--- config.mk ---
export PLATFORM = asap7
export DESIGN_NAME = pc_sequencer
export DESIGN_NICKNAME = d
export VERILOG_FILES = /design/src/rtl/pc_pkg.sv /design/src/rtl/pc_stack.sv /design/src/rtl/pc_sequencer.sv
export SDC_FILE = /design/constraint.sdc
export NUM_CORES = 1
export LEC_CHECK = 0
export BUFFER_PORTS_ARGS = -buffer_cell BUFx2_ASAP7_75t_R
export CAP_MARGIN = 20
export CELL_PAD_IN_SITES_DETAIL_PLACEMENT = 0
export CELL_PAD_IN_SITES_GLOBAL_PLACEMENT = 1
export CORE_MARGIN = 3
export CORE_UTILIZATION = 35
export CORNER = BC
export DETAILED_ROUTE_END_ITERATION = 16
export HOLD_SLACK_MARGIN = 10.0
export PLACE_DENSITY_LB_ADDON = 0.1
export SYNTH_ARGS = -nofsm -noshare
export SYNTH_HDL_FRONTEND = slang
export SYNTH_SLANG_ARGS = --single-unit
--- constraint.sdc ---
# times in ps, capacitances in fF
create_clock -name clk -period 260 [get_ports clk]
set_input_delay 13 -clock clk [delete_from_list [all_inputs] [get_ports clk]]
set_output_delay 13 -clock clk [all_outputs]
set_load 5 [all_outputs]
--- src/rtl/pc_pkg.sv ---
// Shared definitions for the program-counter sequencer.
// Holds the operation encodings decoded by pc_sequencer and the op field width.
package pc_pkg;

  localparam int unsigned PC_OP_W = 3;

  typedef logic [PC_OP_W-1:0] pc_op_t;

  localparam pc_op_t PC_HOLD = 3'b000;
  localparam pc_op_t PC_INC  = 3'b001;
  localparam pc_op_t PC_JMP  = 3'b010;
  localparam pc_op_t PC_BRA  = 3'b011;
  localparam pc_op_t PC_CALL = 3'b100;
  localparam pc_op_t PC_RET  = 3'b101;
  // 3'b110 and 3'b111 are reserved and behave as PC_HOLD.

endpackage

--- src/rtl/pc_stack.sv ---
// Return-address LIFO for pc_sequencer.
// Ports:
//   clk, clrbar   clock and synchronous active-low reset (clears the count only)
//   push, pop     request one push or one pop; ignored when full / empty
//   din           value to push
//   dout          current top-of-stack (valid only while !empty)
//   count         number of valid entries
//   full, empty   count == STACK_DEPTH / count == 0
module pc_stack #(
  parameter int unsigned WIDTH       = 16,
  parameter int unsigned STACK_DEPTH = 4,
  parameter int unsigned SPW         = $clog2(STACK_DEPTH + 1)
) (
  input  logic             clk,
  input  logic             clrbar,
  input  logic             push,
  input  logic             pop,
  input  logic [WIDTH-1:0] din,
  output logic [WIDTH-1:0] dout,
  output logic [SPW-1:0]   count,
  output logic             full,
  output logic             empty
);

  // Index width; storage is rounded up to a power of two so every index value is in range.
  localparam int unsigned AW = (STACK_DEPTH > 1) ? $clog2(STACK_DEPTH) : 1;

  logic [WIDTH-1:0] mem_q [2**AW];
  logic [SPW-1:0]   count_q;
  logic [SPW-1:0]   count_m1;
  logic [AW-1:0]    wr_idx;
  logic [AW-1:0]    rd_idx;

  assign count    = count_q;
  assign full     = (count_q == SPW'(STACK_DEPTH));
  assign empty    = (count_q == '0);
  assign count_m1 = count_q - SPW'(1);
  assign wr_idx   = count_q[AW-1:0];
  assign rd_idx   = count_m1[AW-1:0];
  assign dout     = mem_q[rd_idx];

  always_ff @(posedge clk) begin
    if (!clrbar) begin
      count_q <= '0;
    end else if (push && !full) begin
      count_q <= count_q + SPW'(1);
    end else if (pop && !empty) begin
      count_q <= count_q - SPW'(1);
    end
  end

  // Storage is deliberately not reset; entries above count are never read.
  always_ff @(posedge clk) begin
    if (clrbar && push && !full) begin
      mem_q[wr_idx] <= din;
    end
  end

endmodule

--- src/rtl/pc_sequencer.sv ---
// Program-counter sequencer: hold / increment / jump / relative branch / call / return.
// Ports:
//   clk, clrbar   clock and synchronous active-low reset
//   op            operation select (pc_pkg encodings; reserved codes hold)
//   cond          take JMP/BRA/CALL when 1
//   d             jump target or signed branch offset
//   q             current program counter (registered)
//   sp            number of valid return-stack entries
//   ovf, unf      sticky CALL-overflow / RET-underflow flags, cleared only by reset
module pc_sequencer
  import pc_pkg::*;
#(
  parameter int unsigned     WIDTH        = 16,
  parameter int unsigned     STACK_DEPTH  = 4,
  parameter logic [WIDTH-1:0] RESET_VECTOR = '0,
  parameter int unsigned     SPW          = $clog2(STACK_DEPTH + 1)
) (
  input  logic               clk,
  input  logic               clrbar,
  input  logic [PC_OP_W-1:0] op,
  input  logic               cond,
  input  logic [WIDTH-1:0]   d,
  output logic [WIDTH-1:0]   q,
  output logic [SPW-1:0]     sp,
  output logic               ovf,
  output logic               unf
);

  logic [WIDTH-1:0] q_q, q_d;
  logic             ovf_q, ovf_d;
  logic             unf_q, unf_d;
  logic [WIDTH-1:0] addend;
  logic [WIDTH-1:0] sum;
  logic             push, pop;
  logic [WIDTH-1:0] top;
  logic             full, empty;

  // One adder serves INC, BRA and the CALL return address; only a taken BRA adds d.
  assign addend = (op == PC_BRA && cond) ? d : WIDTH'(1);
  assign sum    = q_q + addend;

  always_comb begin
    q_d   = q_q;
    ovf_d = ovf_q;
    unf_d = unf_q;
    push  = 1'b0;
    pop   = 1'b0;
    case (op)
      PC_INC: q_d = sum;
      PC_JMP: q_d = cond ? d : sum;
      PC_BRA: q_d = sum;
      PC_CALL: begin
        if (cond && !full) begin
          push = 1'b1;
          q_d  = d;
        end else begin
          q_d = sum;
          if (cond) ovf_d = 1'b1;
        end
      end
      PC_RET: begin
        if (!empty) begin
          pop = 1'b1;
          q_d = top;
        end else begin
          q_d   = sum;
          unf_d = 1'b1;
        end
      end
      default: ;
    endcase
  end

  always_ff @(posedge clk) begin
    if (!clrbar) begin
      q_q   <= RESET_VECTOR;
      ovf_q <= 1'b0;
      unf_q <= 1'b0;
    end else begin
      q_q   <= q_d;
      ovf_q <= ovf_d;
      unf_q <= unf_d;
    end
  end

  pc_stack #(
    .WIDTH       (WIDTH),
    .STACK_DEPTH (STACK_DEPTH),
    .SPW         (SPW)
  ) u_stack (
    .clk    (clk),
    .clrbar (clrbar),
    .push   (push),
    .pop    (pop),
    .din    (sum),
    .dout   (top),
    .count  (sp),
    .full   (full),
    .empty  (empty)
  );

  assign q   = q_q;
  assign ovf = ovf_q;
  assign unf = unf_q;

endmodule

--- asap7_excerpts/config.mk ---
# From asap7/config.mk (excerpt)
# The design's config.mk overrides what is set with ?=.
export DONT_USE_CELLS          = *x1p*_ASAP7* *xp*_ASAP7*
export DONT_USE_CELLS          += SDF* ICG*
export IO_PLACER_H             ?= M4
export IO_PLACER_V             ?= M5
export PLACE_DENSITY ?= 0.60
export MIN_ROUTING_LAYER       ?= M2
export MIN_CLK_ROUTING_LAYER   ?= M4
export MAX_ROUTING_LAYER       ?= M7
--- asap7_excerpts/tech.lef ---
# From asap7/lef/asap7_tech_1x_201209.lef (excerpt)
LAYER M1
  TYPE ROUTING ;
  DIRECTION VERTICAL ;
  PITCH 0.036 ;
  WIDTH 0.018 ;
END M1
LAYER M2
  TYPE ROUTING ;
  DIRECTION HORIZONTAL ;
  WIDTH 0.018 ;
  PITCH 0.045 0.036 ;
END M2
LAYER M3
  TYPE ROUTING ;
  DIRECTION VERTICAL ;
  PITCH 0.036 ;
  WIDTH 0.018 ;
END M3
LAYER M4
  TYPE ROUTING ;
  DIRECTION HORIZONTAL ;
  PITCH 0.048 ;
  WIDTH 0.024 ;
END M4
LAYER M5
  TYPE ROUTING ;
  DIRECTION VERTICAL ;
  PITCH 0.048 ;
  WIDTH 0.024 ;
END M5
LAYER M6
  TYPE ROUTING ;
  DIRECTION HORIZONTAL ;
  PITCH 0.064 ;
  WIDTH 0.032 ;
END M6
LAYER M7
  TYPE ROUTING ;
  DIRECTION VERTICAL ;
  PITCH 0.064 ;
  WIDTH 0.032 ;
  TYPE ROUTING ;
  DIRECTION VERTICAL ;
END M7
# From asap7/lef/asap7sc7p5t_28_R_1x_220121a.lef (excerpt)
SITE asap7sc7p5t
  CLASS CORE ;
  SIZE 0.054 BY 0.270 ;
END asap7sc7p5t
--- asap7_excerpts/setRC.tcl ---
# From asap7/setRC.tcl (excerpt)
# kohm/um and fF/um, for estimates until the routed wires are extracted.
set_layer_rc -layer M2 -resistance 4.62311E-02 -capacitance 1.84542E-01
set_layer_rc -layer M3 -resistance 3.63251E-02 -capacitance 1.53955E-01
set_layer_rc -layer M4 -resistance 2.03083E-02 -capacitance 1.89434E-01
set_layer_rc -layer M5 -resistance 1.93005E-02 -capacitance 1.71593E-01
set_layer_rc -layer M6 -resistance 1.18619E-02 -capacitance 1.76146E-01
set_layer_rc -layer M7 -resistance 1.25311E-02 -capacitance 1.47030E-01
set_wire_rc -signal -resistance 3.23151E-02 -capacitance 1.73323E-01
set_wire_rc -clock -resistance 5.13971E-02 -capacitance 1.44549E-01
--- asap7_excerpts/cells.lib ---
/* Excerpt of the cell library that the flow read, with its values unchanged. It holds, for a
   selection of cell families, the type with the most instances after synthesis of the first run. It
   also covers part of the worst setup path after synthesis of the first run. Some of that path's
   arcs have their delay table, with only the index points near the path's slews and loads. Of an
   arc's conditions, only those that set its delay on the path are kept. The other tables are
   samples, cut to their first index points. Units and nominal conditions, the same in each file,
   are given once. Other cells, attributes and tables are omitted. */
/* asap7/lib/NLDM/asap7sc7p5t_AO_RVT_FF_nldm_211120.lib.gz */
library (asap7sc7p5t_AO_RVT_FF_nldm_211120) {
  delay_model : table_lookup;
  capacitive_load_unit (1,ff);
  leakage_power_unit : "1pW";
  time_unit : "1ps";
  voltage_unit : "1V";
  input_threshold_pct_fall : 50;
  input_threshold_pct_rise : 50;
  nom_temperature : 0;
  nom_voltage : 0.77;
  output_threshold_pct_fall : 50;
  output_threshold_pct_rise : 50;
  slew_lower_threshold_pct_fall : 10;
  slew_lower_threshold_pct_rise : 10;
  slew_upper_threshold_pct_fall : 90;
  slew_upper_threshold_pct_rise : 90;
  operating_conditions (PVT_0P77V_0C) {
    process : 1;
    temperature : 0;
    voltage : 0.77;
  }
  lu_table_template (delay_template_7x7_x1) {
    variable_1 : input_net_transition;
    variable_2 : total_output_net_capacitance;
  }
  power_lut_template (power_template_7x7_x1) {
    variable_1 : input_transition_time;
    variable_2 : total_output_net_capacitance;
  }
  cell (AO21x1_ASAP7_75t_R) {
    area : 0.08748;
    leakage_power () {
      value : 82.0151;
    }
    pin (Y) {
      direction : output;
      function : "(A1 * A2) + (B)";
      timing () {
        related_pin : "B";
        timing_sense : positive_unate;
        timing_type : combinational;
        when : "(!A1 * A2)";
        cell_fall (delay_template_7x7_x1) {
          index_1 ("5, 10");
          index_2 ("0.72, 1.44, 2.88, 5.76");
          values ( \
            "14.9859, 17.1689, 20.9613, 27.8794", \
            "16.1007, 18.2854, 22.0666, 28.9953" \
          );
        }
      }
      internal_power () {
        related_pin : "B";
        when : "(!A1 * !A2)";
        rise_power (power_template_7x7_x1) {
          index_1 ("5, 10, 20");
          index_2 ("0.72, 1.44");
          values ( \
            "0.124563, 0.130423", \
            "0.118582, 0.123404", \
            "0.11508, 0.119451" \
          );
        }
      }
    }
    pin (A1) {
      direction : input;
      capacitance : 0.620008;
      rise_capacitance : 0.620008;
      fall_capacitance : 0.611597;
    }
    pin (A2) {
      direction : input;
      capacitance : 0.634173;
      rise_capacitance : 0.634173;
      fall_capacitance : 0.634001;
    }
    pin (B) {
      direction : input;
      capacitance : 0.634463;
      rise_capacitance : 0.626818;
      fall_capacitance : 0.634463;
    }
  }
}
/* asap7/lib/NLDM/asap7sc7p5t_INVBUF_RVT_FF_nldm_220122.lib.gz */
library (asap7sc7p5t_INVBUF_RVT_FF_nldm_211120) {
  lu_table_template (delay_template_7x7_x1) {
    variable_1 : input_net_transition;
    variable_2 : total_output_net_capacitance;
  }
  cell (INVx1_ASAP7_75t_R) {
    area : 0.04374;
    pin (Y) {
      direction : output;
      function : "!A";
      timing () {
        related_pin : "A";
        timing_sense : negative_unate;
        timing_type : combinational;
        cell_fall (delay_template_7x7_x1) {
          index_1 ("10, 20, 40, 80");
          index_2 ("2.88, 5.76, 11.52");
          values ( \
            "11.3697, 17.9746, 31.2557", \
            "14.3589, 21.2492, 34.4354", \
            "18.6943, 27.2499, 40.9069", \
            "24.021, 35.6269, 53.035" \
          );
        }
      }
    }
    pin (A) {
      direction : input;
      capacitance : 0.683716;
      rise_capacitance : 0.683678;
      fall_capacitance : 0.683716;
    }
  }
}
/* asap7/lib/NLDM/asap7sc7p5t_OA_RVT_FF_nldm_211120.lib.gz */
library (asap7sc7p5t_OA_RVT_FF_nldm_211120) {
  lu_table_template (delay_template_7x7_x1) {
    variable_1 : input_net_transition;
    variable_2 : total_output_net_capacitance;
  }
  cell (OA21x2_ASAP7_75t_R) {
    area : 0.10206;
    leakage_power () {
      value : 118.393;
    }
    pin (Y) {
      direction : output;
      function : "(A1 * B) + (A2 * B)";
      timing () {
        related_pin : "A2";
        timing_sense : positive_unate;
        timing_type : combinational;
        cell_fall (delay_template_7x7_x1) {
          index_1 ("5, 10");
          index_2 ("1.44, 2.88");
          values ( \
            "16.8908, 19.3758", \
            "18.2879, 20.7219" \
          );
        }
      }
    }
    pin (A1) {
      direction : input;
      capacitance : 0.618357;
      rise_capacitance : 0.61012;
      fall_capacitance : 0.618357;
    }
    pin (A2) {
      direction : input;
      capacitance : 0.64849;
      rise_capacitance : 0.64849;
      fall_capacitance : 0.648421;
    }
    pin (B) {
      direction : input;
      capacitance : 0.636321;
      rise_capacitance : 0.636321;
      fall_capacitance : 0.629252;
    }
  }
}
/* asap7/lib/NLDM/asap7sc7p5t_SIMPLE_RVT_FF_nldm_211120.lib.gz */
library (asap7sc7p5t_SIMPLE_RVT_FF_nldm_250407) {
  lu_table_template (delay_template_7x7) {
    variable_1 : input_net_transition;
    variable_2 : total_output_net_capacitance;
  }
  cell (AND2x2_ASAP7_75t_R) {
    area : 0.08748;
    pin (Y) {
      direction : output;
      function : "(A * B)";
      timing () {
        related_pin : "B";
        timing_sense : positive_unate;
        timing_type : combinational;
        cell_fall (delay_template_7x7) {
          index_1 ("10, 20");
          index_2 ("1.44, 2.88");
          values ( \
            "15.5715, 17.8149", \
            "18.7696, 20.9977" \
          );
        }
      }
    }
    pin (A) {
      direction : input;
      capacitance : 0.565527;
      rise_capacitance : 0.565527;
      fall_capacitance : 0.554236;
    }
    pin (B) {
      direction : input;
      capacitance : 0.577011;
      rise_capacitance : 0.576139;
      fall_capacitance : 0.577011;
    }
  }
  cell (NAND2x1_ASAP7_75t_R) {
    area : 0.08748;
    cell_leakage_power : 73.0228;
    leakage_power () {
      value : 73.0228;
    }
    pin (Y) {
      direction : output;
      function : "(!A) + (!B)";
    }
    pin (A) {
      direction : input;
      capacitance : 1.07898;
      rise_capacitance : 1.07898;
      fall_capacitance : 1.04531;
    }
    pin (B) {
      direction : input;
      capacitance : 1.08055;
      rise_capacitance : 1.07894;
      fall_capacitance : 1.08055;
    }
  }
  cell (NOR2x1_ASAP7_75t_R) {
    area : 0.08748;
    cell_leakage_power : 45.8729;
    leakage_power () {
      value : 45.8729;
    }
    pin (Y) {
      direction : output;
      function : "(!A * !B)";
    }
    pin (A) {
      direction : input;
      capacitance : 1.08944;
      rise_capacitance : 1.05275;
      fall_capacitance : 1.08944;
    }
    pin (B) {
      direction : input;
      capacitance : 1.10419;
      rise_capacitance : 1.10419;
      fall_capacitance : 1.10223;
    }
  }
  cell (OR5x1_ASAP7_75t_R) {
    area : 0.11664;
    pin (Y) {
      direction : output;
      function : "(A) + (B) + (C) + (D) + (E)";
      timing () {
        related_pin : "B";
        timing_sense : positive_unate;
        timing_type : combinational;
        cell_fall (delay_template_7x7) {
          index_1 ("5, 10");
          index_2 ("2.88, 5.76");
          values ( \
            "35.9428, 44.4365", \
            "36.8997, 45.3924" \
          );
        }
      }
    }
    pin (A) {
      direction : input;
      capacitance : 0.56734;
      rise_capacitance : 0.56734;
      fall_capacitance : 0.565436;
    }
    pin (B) {
      direction : input;
      capacitance : 0.522478;
      rise_capacitance : 0.511084;
      fall_capacitance : 0.522478;
    }
    pin (C) {
      direction : input;
      capacitance : 0.520474;
      rise_capacitance : 0.508527;
      fall_capacitance : 0.520474;
    }
    pin (D) {
      direction : input;
      capacitance : 0.52088;
      rise_capacitance : 0.508005;
      fall_capacitance : 0.52088;
    }
    pin (E) {
      direction : input;
      capacitance : 0.561649;
      rise_capacitance : 0.547954;
      fall_capacitance : 0.561649;
    }
  }
}
/* asap7/lib/NLDM/asap7sc7p5t_SEQ_RVT_FF_nldm_220123.lib */
library (asap7sc7p5t_SEQ_RVT_FF_nldm_220123) {
  lu_table_template (delay_template_7x7) {
    variable_1 : input_net_transition;
    variable_2 : total_output_net_capacitance;
  }
  power_lut_template (passive_power_template_7x1) {
    variable_1 : input_transition_time;
  }
  cell (DFFHQNx1_ASAP7_75t_R) {
    area : 0.2916;
    leakage_power () {
      value : 150.698;
    }
    pin (QN) {
      direction : output;
      function : "IQN";
      timing () {
        related_pin : "CLK";
        timing_sense : non_unate;
        timing_type : rising_edge;
        cell_rise (delay_template_7x7) {
          index_1 ("5, 10, 20");
          index_2 ("2.88, 5.76");
          values ( \
            "42.5329, 51.6495", \
            "44.0722, 53.2093", \
            "46.6707, 55.7888" \
          );
        }
      }
    }
    pin (CLK) {
      direction : input;
      capacitance : 0.52201;
      rise_capacitance : 0.517449;
      fall_capacitance : 0.52201;
      internal_power () {
        when : "(!D * !QN)";
        fall_power (passive_power_template_7x1) {
          index_1 ("5, 10");
          values ( \
            "0.729938, 0.724046" \
          );
        }
      }
    }
    pin (D) {
      direction : input;
      capacitance : 0.62135;
      rise_capacitance : 0.62135;
      fall_capacitance : 0.619256;
    }
    ff (IQN,IQNN) {
      clocked_on : "CLK";
      next_state : "!D";
    }
  }
}
### Use of the excerpt's cells after synthesis of the first run

Instances and area
* DFFHQNx1: number 85, total area 24.786 um^2
* AO21x1: number 74, total area 6.474 um^2
* OA21x2: number 62, total area 6.328 um^2
* NAND2x1: number 61, total area 5.336 um^2
* NOR2x1: number 57, total area 4.986 um^2
* INVx1: number 52, total area 2.274 um^2
* AND2x2: number 50, total area 4.374 um^2
* OR5x1: number 1, total area 0.117 um^2
* other types (32): number 325, total area 37.383 um^2
* total: number 767, total area 92.058 um^2

### Slew, load and delay along the worst setup path after synthesis of the first run

OpenSTA, ideal clock, no wires.

* kind: register -> register
* launch clock arrival: 0.0 ps

Arcs
* DFFHQNx1: timing arc CLK -> QN, edges rise -> rise, slew at the input 0.0 ps, load capacitance 4.34 fF, cell delay 45.6 ps
* INVx1: timing arc A -> Y, edges rise -> fall, slew at the input 34.0 ps, load capacitance 8.50 fF, cell delay 31.9 ps
* OA211x2: timing arc C -> Y, edges fall -> fall, slew at the input 46.4 ps, load capacitance 0.65 fF, cell delay 39.4 ps
* OA21x2: timing arc A2 -> Y, edges fall -> fall, slew at the input 9.7 ps, load capacitance 2.69 fF, cell delay 20.3 ps
* AND2x2: timing arc B -> Y, edges fall -> fall, slew at the input 11.2 ps, load capacitance 1.61 fF, cell delay 16.2 ps
* AO21x1: timing arc B -> Y, edges fall -> fall, slew at the input 8.0 ps, load capacitance 1.97 fF, cell delay 19.2 ps
* OA211x2: timing arc A1 -> Y, edges fall -> fall, slew at the input 13.2 ps, load capacitance 0.52 fF, cell delay 22.3 ps
* OR5x1: timing arc B -> Y, edges fall -> fall, slew at the input 8.9 ps, load capacitance 3.05 fF, cell delay 37.2 ps
* OA211x2: timing arc A1 -> Y, edges fall -> fall, slew at the input 23.4 ps, load capacitance 0.62 fF, cell delay 24.6 ps

* data arrival time: 256.7 ps
* required time: 249.9 ps
* path slack: -6.8 ps

==> impl_metrics.json, run 1 <==
{
  "setup_viol": 0,
  "r2r_start": "q[5]",
  "worstPathRequired_ps": 309,
  "die_y_um": 22.22,
  "wl_m2_mm": 1.096,
  "synth_cell_types": 40,
  "worst_setup_path_end_kind": "flop",
  "dp_hpwl_mm": 1.980,
  "ir_worst_vdd_v": 0.004362,
  "post_dp_cell_area_um2": 99.57,
  "holdCritStartpoint": "d[0]",
  "ys_seq_area_frac": 0.2692,
  "core_um2": 257.2,
  "syn_area_um2": 92.06,
  "r2r_slack_ps": 4,
  "setup_tns_ps": 0,
  "min_to": "q[0]",
  "cts_sinks": 85,
  "hold_viol": 0,
  "hold_path_depth": 4,
  "worst_slack_ps": 3.877,
  "port_buffers": 42,
  "max_freq_ghz": 3.904,
  "outcome": "completed",
  "num_rows": 59,
  "postSynthCellCount": 767,
  "grt_remaining_overflow": 0,
  "initialDrtViolationCount": 142,
  "io_pins": 43,
  "vias": 7351,
  "wl_m3_mm": 1.283,
  "cts_setup_buffers": 0,
  "grt_pass1_wl_mm": 3.849,
  "critPathMaxStageDelay_ps": 53,
  "period_needed_ps": 256.1,
  "gr-usage-all-layers": 0.06251,
  "drc": 0,
  "skew_ps": 5.436,
  "postRouteAntennaNets": 0,
  "path_cells": "XNOR2x2 > AO22x1 > AO32x1 > AND3x1 > OA31x2 > OA211x2 > OR5x1 > OA211x2",
  "h-tree-depth": 3,
  "synth_top_area_cell": "DFFHQNx1",
  "hold_path_class": "in -> reg",
  "synth_top_area_share": 0.2692,
  "wl_m4_um": 210,
  "cts_tree": "done",
  "worstPathMaxFanout": 5,
  "worst_slew_pin_slew_ps": 108.2,
  "detail_route.first_pass.iterations": 4,
  "ctsResizeCount": 0,
  "ys.flop_type": "DFFHQNx1",
  "gp_congestion": 0.5848,
  "synth_seq_cells": 85,
  "critPathLaunch": "q[5]",
  "die-area_um2": 493.6,
  "fin_nets": 856,
  "fp.dieW_um": 22.22,
  "clock_path_buffers": 2,
  "path_common_cell": "OA211x2",
  "grt_pass1_vias": 6637,
  "cpMaxStageDelayCell": "DFFHQNx1",
  "clkLatencyLatePin_ps": 52,
  "clk_pin_slew_ps": 25,
  "yosysMostFrequentCell": "DFFHQNx1",
  "timing.rr.end": "q[12]",
  "drv_cap": 0,
  "via_per_inst": 7.681,
  "reg2reg_depth": 8,
  "cts_made_buffers": 9,
  "start_kind": "flop",
  "area_growth_pct": 11.82,
  "cts_root_buffer": "BUFx4",
  "pwr_density_cell_nw_per_um2": 15610,
  "rsz0062_at_grt": "no",
  "syn-num-nets": 789,
  "drive_gt1_frac": 0.4148,
  "dp_worst_setup_slack_ps": 3.936,
  "wl_per_cell_um": 2.757,
  "wl_mm": 2.638,
  "antenna_cells": 0,
  "fin_crit_sh": 0.9851,
  "finalInstanceArea_um2": 102.9,
  "start_util": 0.3579,
  "synth_commonest_cells": "85 x DFFHQNx1, 74 x AO21x1, 62 x OA21x2",
  "drv_slew": 0,
  "critPathKind": "reg -> reg",
  "p_leak_nw": 69.87,
  "yosys_warnings": 1,
  "synth.area.top_cells": "DFFHQNx1 27%, AO21x1 7.0%, OA21x2 6.9%, XNOR2x2 6.1%, NAND2x1 5.8%",
  "postSynthAreaPerCell_um2": 0.1200,
  "arrival_ps": 305,
  "slew_headroom": 0.6618,
  "async_flop_share": 0,
  "grt_max_degree": 27,
  "cts-hold-fix-buffers": 17
}
-- state kept, by name, indices dropped and copies added, names as in the netlist --
signal,flops
u_stack.mem_q,64
q,16
u_stack.count,3
ovf,1
unf,1
-- cells in the final DEF (no fill, tap or decap), types with 7 or more instances in the layout --
cell type,Yosys,final
OR2x2,15,15
AO221x1,17,17
BUFx2,46,59
DFFHQNx1,85,85
AO22x1,9,9
OR3x1,35,35
NOR2x1,57,57
NAND2x1,61,61
AND2x2,50,50
OA21x2,62,62
AO21x1,74,74
AND3x1,27,27
AOI21x1,13,13
AND4x1,8,8
OA211x2,35,35
BUFx4,0,9
OR4x1,13,13
BUFx3,9,42
BUFx6f,2,12
INVx1,52,51
AO32x1,7,7
XNOR2x2,35,35
OAI21x1,11,11
-- report_power, final --
part	switching (mW)	total [mW]	internal, mW
Combinational	0.290	0.601	0.310
Clock	0.216	0.331	0.115
Sequential	0.0606	0.676	0.615
Total	0.567	1.61	1.04
-- layout make-up --
class                           instances  area [um^2]
Clock inverter                          6        1.094
Inverter                               54        2.406
Tap cell                              118        3.441
Clock buffer                           10        1.035
Sequential cell                        85        24.79
Multi-Input combinational cell        571        60.45
Timing Repair Buffer                  113        9.725
Fill cell                            1302        154.3
-- stage by stage --
step | hold WS (ps) | power, mW | utilization | instances
finish | 12.55 | 1.607 | 0.4002 | 957
global placement | 35.26 | 1.288 | 0.3871 | 924
CTS | 11.42 | 1.615 | 0.4002 | 957
global route | 11.51 | 1.656 | 0.4002 | 957
detailed placement | 36.34 | 1.292 | 0.3871 | 924
floorplan | 31.16 | 1.182 | - | 767
-- cell families after synthesis --
logic type / count (synthesis) / share of synthesized area
simple gates: 279 / 0.2753
compound gates: 252 / 0.3130
buf+inv: 111 / 0.07412
flops: 85 / 0.2692
xor+xnor: 36 / 0.06272
fa+ha+maj: 4 / 0.005702
-- worst max-delay path: cells and delay by family, from the launching register on --
kind / cells / cell delay [ps]
flip-flops: 1 / 53
AO/OA/AOI/OAI: 5 / 115
XOR/XNOR: 1 / 29
AND/OR/NAND/NOR: 2 / 55
-- worst max path at each step --
| stage | to | slack [ps] |
|---|---|---|
| 3_3_place_gp | q[12] | 6 |
| 4_1_cts | q[12] | 6 |
| 2_1_floorplan | q[12] | 4 |
| 5_1_grt | q[12] | 0.8 |
| 3_5_place_dp | q[12] | 4 |
| 6_report | q[12] | 4 |
-- per-layer routing --
| metal | global-route usage | up-vias | part of all wire |
|---|---|---|---|
| M7 | 0 | - | 0 |
| M2 | 0.1439 | 4083 | 0.42 |
| M4 | 0.01873 | 49 | 0.080 |
| M1 | - | 2843 | - |
| M6 | 0 | 0 | 0 |
| M5 | 0.008970 | 0 | 0.018 |
| M3 | 0.1292 | 376 | 0.49 |
(Power assumes the default switching activity.)
==> inputs of run 2 (changes only) <==
--- a/config.mk
+++ b/config.mk
@@ -14,7 +14,10 @@
 export CORNER = BC
 export DETAILED_ROUTE_END_ITERATION = 16
 export HOLD_SLACK_MARGIN = 10.0
+export MAX_ROUTING_LAYER = M5
 export PLACE_DENSITY_LB_ADDON = 0.1
 export SYNTH_ARGS = -nofsm -noshare
 export SYNTH_HDL_FRONTEND = slang
+export SYNTH_HIERARCHICAL = 1
+export SYNTH_MINIMUM_KEEP_SIZE = 0
 export SYNTH_SLANG_ARGS = --single-unit
==> run 2 against run 1 <==
The run now ends with setup timing unresolved. Utilization grew 1.3 points. Hold slack gained 0.74 ps. First-iteration DRC count grew 11%. Synthesized cell count shrank 3.0%. Flip-flop and latch count is the same. Synthesized area shrank 4.3%. Fmax shrank 2.2%.
==> impl_metrics.json, run 2 <==
{
  "outcome": "finished, violations left",
  "violations": "setup timing",
  "drv_cap": 0,
  "path_common_cell": "OAI21x1",
  "ys_seq_area_frac": 0.2812,
  "wl_m3_mm": 1.072,
  "synth_top_area_share": 0.2812,
  "power.share.combinational": 0.319,
  "setup_tns_ps": -5.471,
  "gr-usage-all-layers": 0.07444,
  "grt_pass1_wl_mm": 3.551,
  "holdCritStartpoint": "d[8]",
  "grt_max_degree": 38,
  "start_util": 0.3620,
  "seqPwrFrac": 0.413,
  "hold_viol": 0,
  "io_pins": 43,
  "worstPathRequired_ps": 301,
  "area_growth_pct": 14.09,
  "top_layer": "M5",
  "critPathLaunch": "q[3]",
  "mostFrequentLayoutCells": "107 x AO21x1, 82 x BUFx3, 81 x DFFHQNx1, 76 x INVx1, 44 x BUFx2",
  "yosys_warnings": 33,
  "antenna_cells": 0,
  "vias": 7156,
  "register_area_um2": 24.84,
  "p_leak_nw": 72.39,
  "max_freq_ghz": 3.819,
  "synth_seq_cells": 85,
  "p_int_mw": 1.014,
  "async_flop_share": 0,
  "wl_m4_um": 132,
  "p_sw_frac": 0.3152,
  "clk_pin_slew_ps": 22,
  "h-tree-depth": 3,
  "fin_crit_sh": 1.007,
  "worst_setup_path_end_kind": "flop",
  "core_um2": 243.5,
  "clkLatencyLatePin_ps": 50,
  "reg2reg_depth": 10,
  "setup_viol": 4,
  "final_util": 0.4130,
  "hold_path_class": "in -> reg",
  "grt_pass1_vias": 6453,
  "slew_headroom": 0.7100,
  "die_y_um": 21.87,
  "fp.dieW_um": 21.87,
  "drive_gt1_frac": 0.4294,
  "drc": 0,
  "num_rows": 57,
  "drv_slew": 0,
  "initialDrtViolationCount": 157,
  "postRouteAntennaNets": 0,
  "multi_input_area_um2": 54.44,
  "timing.rr.end": "u_stack/mem_q[1][10]",
  "gp_congestion": 0.6116,
  "wl_m2_mm": 1.106,
  "yosysMostFrequentCell": "AO21x1",
  "min_to": "q[8]",
  "via_per_inst": 7.533,
  "wl_per_cell_um": 2.494,
  "rsz0062_at_grt": "yes",
  "p_clk_frac": 0.268,
  "synth.area.top_cells": "DFFHQNx1 28%, AO21x1 11%, OA211x2 5.7%, XNOR2x2 5.6%, OA21x2 4.7%",
  "synth_cell_types": 42,
  "die-area_um2": 478.2,
  "start_kind": "flop",
  "period_needed_ps": 261.8,
  "hold_path_depth": 4,
  "ys.flop_type": "DFFHQNx1",
  "n_fill_cell": 1306,
  "layout_commonest_cell": "AO21x1",
  "critPathMaxStageDelay_ps": 45,
  "synth_top_area_cell": "DFFHQNx1",
  "syn_area_um2": 88.14,
  "postSynthCellCount": 744,
  "worstPathMaxFanout": 5,
  "cts_tree": "done",
  "ir_worst_vdd_v": 0.003647,
  "grt_remaining_overflow": 0,
  "cts_made_buffers": 9,
  "r2r_slack_ps": -2,
  "top_register": "u_stack/mem_q",
  "r2r_start": "q[3]",
  "syn-num-nets": 766,
  "clock_path_buffers": 2,
  "arrival_ps": 303,
  "cts_root_buffer": "BUFx4",
  "detail_route.first_pass.iterations": 4,
  "cpMaxStageDelayCell": "DFFHQNx1",
  "path_cells": "XNOR2x2 > AO22x2 > AO32x1 > OAI21x1 > AO221x1 > OAI21x1 > BUFx3 > XOR2x2 > AND4x1 > AO21x1",
  "skew_ps": 3.898,
  "worst_slew_pin_slew_ps": 92.80,
  "power_switching_uw": 466.9,
  "cts_sinks": 85,
  "largest_reg_flops": 64,
  "dp_hpwl_mm": 1.729,
  "port_buffers": 42,
  "worst_slack_ps": -1.823,
  "wl_mm": 2.369,
  "critPathKind": "reg -> reg",
  "synth_commonest_cells": "109 x AO21x1, 85 x DFFHQNx1, 83 x INVx1",
  "fin_nets": 853,
  "pwr_density_cell_nw_per_um2": 14730,
  "postSynthAreaPerCell_um2": 0.1185
}
-- run 2: cells by family after synthesis --
family          synth area share
fa+ha+maj               0.004467
xor+xnor                 0.06915
buf+inv                   0.1031
flops                     0.2812
compound gates            0.3067
simple gates              0.2354
-- run 2: repair_timing --
action,CTS,global route
hold buffers,2,0
gates resized for setup,2,4
gates cloned,0,0
setup endpoints to repair,11,15
pin swaps,7,11
setup buffers,1,4
endpoints found under the hold margin,2,0
-- run 2: per-layer routing --
| layer | track usage | vias up |
|---|---|---|
| M5 | 0.01450 | 0 |
| M2 | 0.1465 | 3975 |
| M1 | - | 2819 |
| M6 | - | 0 |
| M7 | - | - |
| M3 | 0.1071 | 323 |
| M4 | 0.009060 | 39 |
-- run 2: how the worst max path moves through the flow --
| stage | slack, ps | end | cells after the start |
|---|---|---|---|
| after floorplan | -5 | u_stack/mem_q[1][14] | 10 |
| after global placement | -10 | u_stack/mem_q[1][14] | 12 |
| after CTS | -0.2 | u_stack/mem_q[1][10] | 10 |
| after detailed placement | -12 | u_stack/mem_q[1][14] | 11 |
| final | -2 | u_stack/mem_q[1][10] | 10 |
| after global routing | -8 | u_stack/mem_q[1][10] | 10 |
-- run 2: area by class of cell --
type / count / area share
timing repair buffer: 133 / 0.1134
tap: 114 / 0.03306
sequential: 85 / 0.2471
inverter: 88 / 0.04103
multi-input combinational: 514 / 0.5414
clock buffer: 12 / 0.01812
clock inverter: 4 / 0.005945
-- run 2: power groups by stage --
stage / combinational [mW] / sequential (mW) / clock, mW
after floorplan: 0.365 / 0.630 / 0
after global placement: 0.464 / 0.632 / 0
after detailed placement: 0.466 / 0.632 / 0
after CTS: 0.470 / 0.612 / 0.401
after global routing: 0.492 / 0.615 / 0.416
final: 0.472 / 0.612 / 0.397
-- run 2: through the flow --
step / cells / instance area, um^2 / hold WS [ps] / setup slack [ps] / total power, mW
2_1_floorplan: 744 / 88.46 / 12.55 / -5.190 / 0.9951
3_3_place_gp: 927 / 97.42 / 44.18 / -10.30 / 1.096
3_5_place_dp: 927 / 97.42 / 44.46 / -12.38 / 1.098
4_1_cts: 946 / 100.1 / 10.52 / -0.2168 / 1.484
5_1_grt: 950 / 100.6 / 10.99 / -8.280 / 1.523
6_report: 950 / 100.6 / 13.28 / -1.823 / 1.481
-- run 2: worst max-delay path, delay by kind of cell (launching register included) --
| family | cells | cell delay [ps] |
|---|---|---|
| DFF | 1 | 45 |
| and+or+nand+nor | 1 | 22 |
| buffers and inverters | 1 | 19 |
| xor gates and xnor gates | 2 | 56 |
| AOI/OAI and AO/OA | 6 | 107 |
==> inputs of run 3 (changes only) <==
==> constraint.sdc (replaced) <==
# times in ps, capacitances in fF
create_clock -name clk -period 340 [get_ports clk]
set_input_delay 17 -clock clk [delete_from_list [all_inputs] [get_ports clk]]
set_output_delay 17 -clock clk [all_outputs]
set_load 5 [all_outputs]
==> run 3 against run 2 <==
The flow now finishes without violations. Combinational power down 32%. Non-clock buffer count down 73. Via count down 5.3%. Utilization decreased by 3.1 points. Count of clock-buffer cells in the layout fell by 2. Fmax shrank 8.0%. Clock skew increased by 1.1 ps. Global-route usage is essentially flat. Sequential share of layout area rose by 1.9 points. Wire length fell by 0.46%. First-iteration DRC count increased by 32%. Critical endpoint is now u_stack/mem_q[1][15]. Largest cell class unchanged.
==> impl_metrics.json, run 3 (synthesized netlist as in run 2, its figures left out) <==
{
  "wl_mm": 2.358,
  "setup_viol": 0,
  "grt_max_degree": 51,
  "fp.dieW_um": 21.87,
  "pwr_density_cell_nw_per_um2": 11190,
  "path_common_cell": "AO21x1",
  "drc": 0,
  "p_int_uw": 682.1,
  "wl_m3_mm": 1.085,
  "detail_route.first_pass.iterations": 4,
  "ctsResizeCount": 0,
  "cts_setup_buffers": 0,
  "clkLatencyLatePin_ps": 52,
  "worstPathRequired_ps": 383,
  "slew_headroom": 0.6211,
  "register_area_um2": 24.80,
  "worst_slew_pin_slew_ps": 121.3,
  "place_inst": 857,
  "outcome": "completed",
  "wl_m2_mm": 1.063,
  "top_register": "u_stack/mem_q",
  "via_per_inst": 7.724,
  "fin_nets": 780,
  "path_buf_inv": 0,
  "port_buffers": 42,
  "power_mw": 1.042,
  "cts_made_buffers": 9,
  "clk_pin_slew_ps": 24,
  "period_needed_ps": 284.6,
  "p_sw_frac": 0.3452,
  "n_fill_cell": 1230,
  "skew_ps": 4.985,
  "grt_pass1_vias": 6131,
  "ir_worst_vdd_v": 0.002796,
  "wl_m4_um": 156,
  "area_growth_pct": 5.658,
  "seqPwrFrac": 0.450,
  "multi_input_area_um2": 54.27,
  "critPathKind": "reg -> reg",
  "setup_tns_ps": 0,
  "hold_viol": 0,
  "h-tree-depth": 3,
  "power.share.combinational": 0.308,
  "grt_pass1_wl_mm": 3.511,
  "layout_commonest_cell": "AO21x1",
  "max_freq_ghz": 3.514,
  "start_kind": "flop",
  "grt_remaining_overflow": 0,
  "arrival_ps": 327,
  "die-area_um2": 478.2,
  "die_y_um": 21.87,
  "hold_path_class": "in -> reg",
  "crit_family": "compound AO/OA/AOI/OAI gates",
  "dp_worst_setup_slack_ps": 31.33,
  "mostFrequentLayoutCells": "109 x AO21x1, 84 x DFFHQNx1, 83 x INVx1, 46 x BUFx2, 43 x OA211x2",
  "num_rows": 57,
  "p_leak_nw": 63.58,
  "postRouteAntennaNets": 0,
  "worst_setup_path_end_kind": "flop",
  "gr-usage-all-layers": 0.07433,
  "largest_reg_flops": 64,
  "worstPathMaxFanout": 7,
  "vias": 6774,
  "start_util": 0.3620,
  "cts-hold-fix-buffers": 4,
  "antenna_cells": 0,
  "cpMaxStageDelayCell": "DFFHQNx1",
  "cts_tree": "done",
  "worst_slack_ps": 55.40,
  "dp_hpwl_mm": 1.665,
  "drv_cap": 0,
  "drv_slew": 0,
  "wl_per_cell_um": 2.689,
  "r2r_slack_ps": 55,
  "fin_crit_sh": 0.8370,
  "cts_sinks": 85,
  "gp_congestion": 0.6106,
  "critPathMaxStageDelay_ps": 57,
  "rsz0062_at_grt": "no",
  "drive_gt1_frac": 0.3565,
  "path_cells": "AND2x2 > AO22x1 > AO32x1 > AO21x1 > AO21x1 > AO21x1 > XOR2x2 > AND4x1 > AO21x1",
  "core_um2": 243.5,
  "p_clk_frac": 0.242,
  "initialDrtViolationCount": 208,
  "cts_root_buffer": "BUFx4",
  "clock_path_buffers": 2,
  "io_pins": 43,
  "final_cells": 877,
  "power_switching_uw": 359.5
}
==> run 3: cell count changes in the layout (fill, tap and decap cells not counted), moves of 3 or more <==
| cell | change |
|---|---|
| BUFx3 | -69 |
| INVx1 | +7 |
| BUFx6f | -6 |
| INVx2 | -4 |
| DFFHQNx1 | +3 |
| DFFHQNx2 | -3 |
==> run 3: worst reg2reg max path, stage delays in order (launching register included) <==
cell and delay, ps:
DFFHQNx1 57, AND2x2 25, AO22x1 18, AO32x1 29, AO21x1 19, AO21x1 28, AO21x1 31, XOR2x2 32
AND4x1 23, AO21x1 12
==> run 3: layout make-up <==
class,instances,area share
multi-input combinational,514,0.5827
sequential,85,0.2663
timing repair buffer,60,0.04979
inverter,88,0.04259
tap,114,0.03570
clock inverter,6,0.01174
clock buffer,10,0.01112
==> run 3: path summary, 6_finish.rpt <==
path	startpoint	to	cells past startpoint
hold / removal	d[8]	q[8]	4
setup reg to reg	q[5]	u_stack/mem_q[1][15]	9
setup / recovery	q[5]	u_stack/mem_q[1][15]	9
hold reg to reg	u_stack/mem_q[2][9]	u_stack/mem_q[2][9]	2
==> run 3: layer usage <==
metal,up-vias,GRT usage,share of wire
M3,347,0.1092,0.46
M5,0,0.01229,0.022
M4,39,0.01387,0.066
M6,0,-,0
M2,3715,0.1413,0.45
M7,-,-,0
M1,2673,-,-
==> run 3: power groups by stage <==
stage | sequential, mW | combinational (mW) | clock (mW)
finish | 0.469 | 0.321 | 0.252
detailed placement | 0.485 | 0.319 | 0
global route | 0.472 | 0.335 | 0.267
global placement | 0.484 | 0.319 | 0
floorplan | 0.480 | 0.278 | 0
CTS | 0.469 | 0.321 | 0.255
==> run 3: metrics by stage <==
stage	hold slack, ps	cell area [um^2]	utilization
floorplan	16.55	88.14	-
CTS	14.45	93.12	0.3824
global placement	44.28	90.70	0.3725
finish	16.38	93.12	0.3824
global route	14.29	93.12	0.3824
detailed placement	44.30	90.70	0.3725
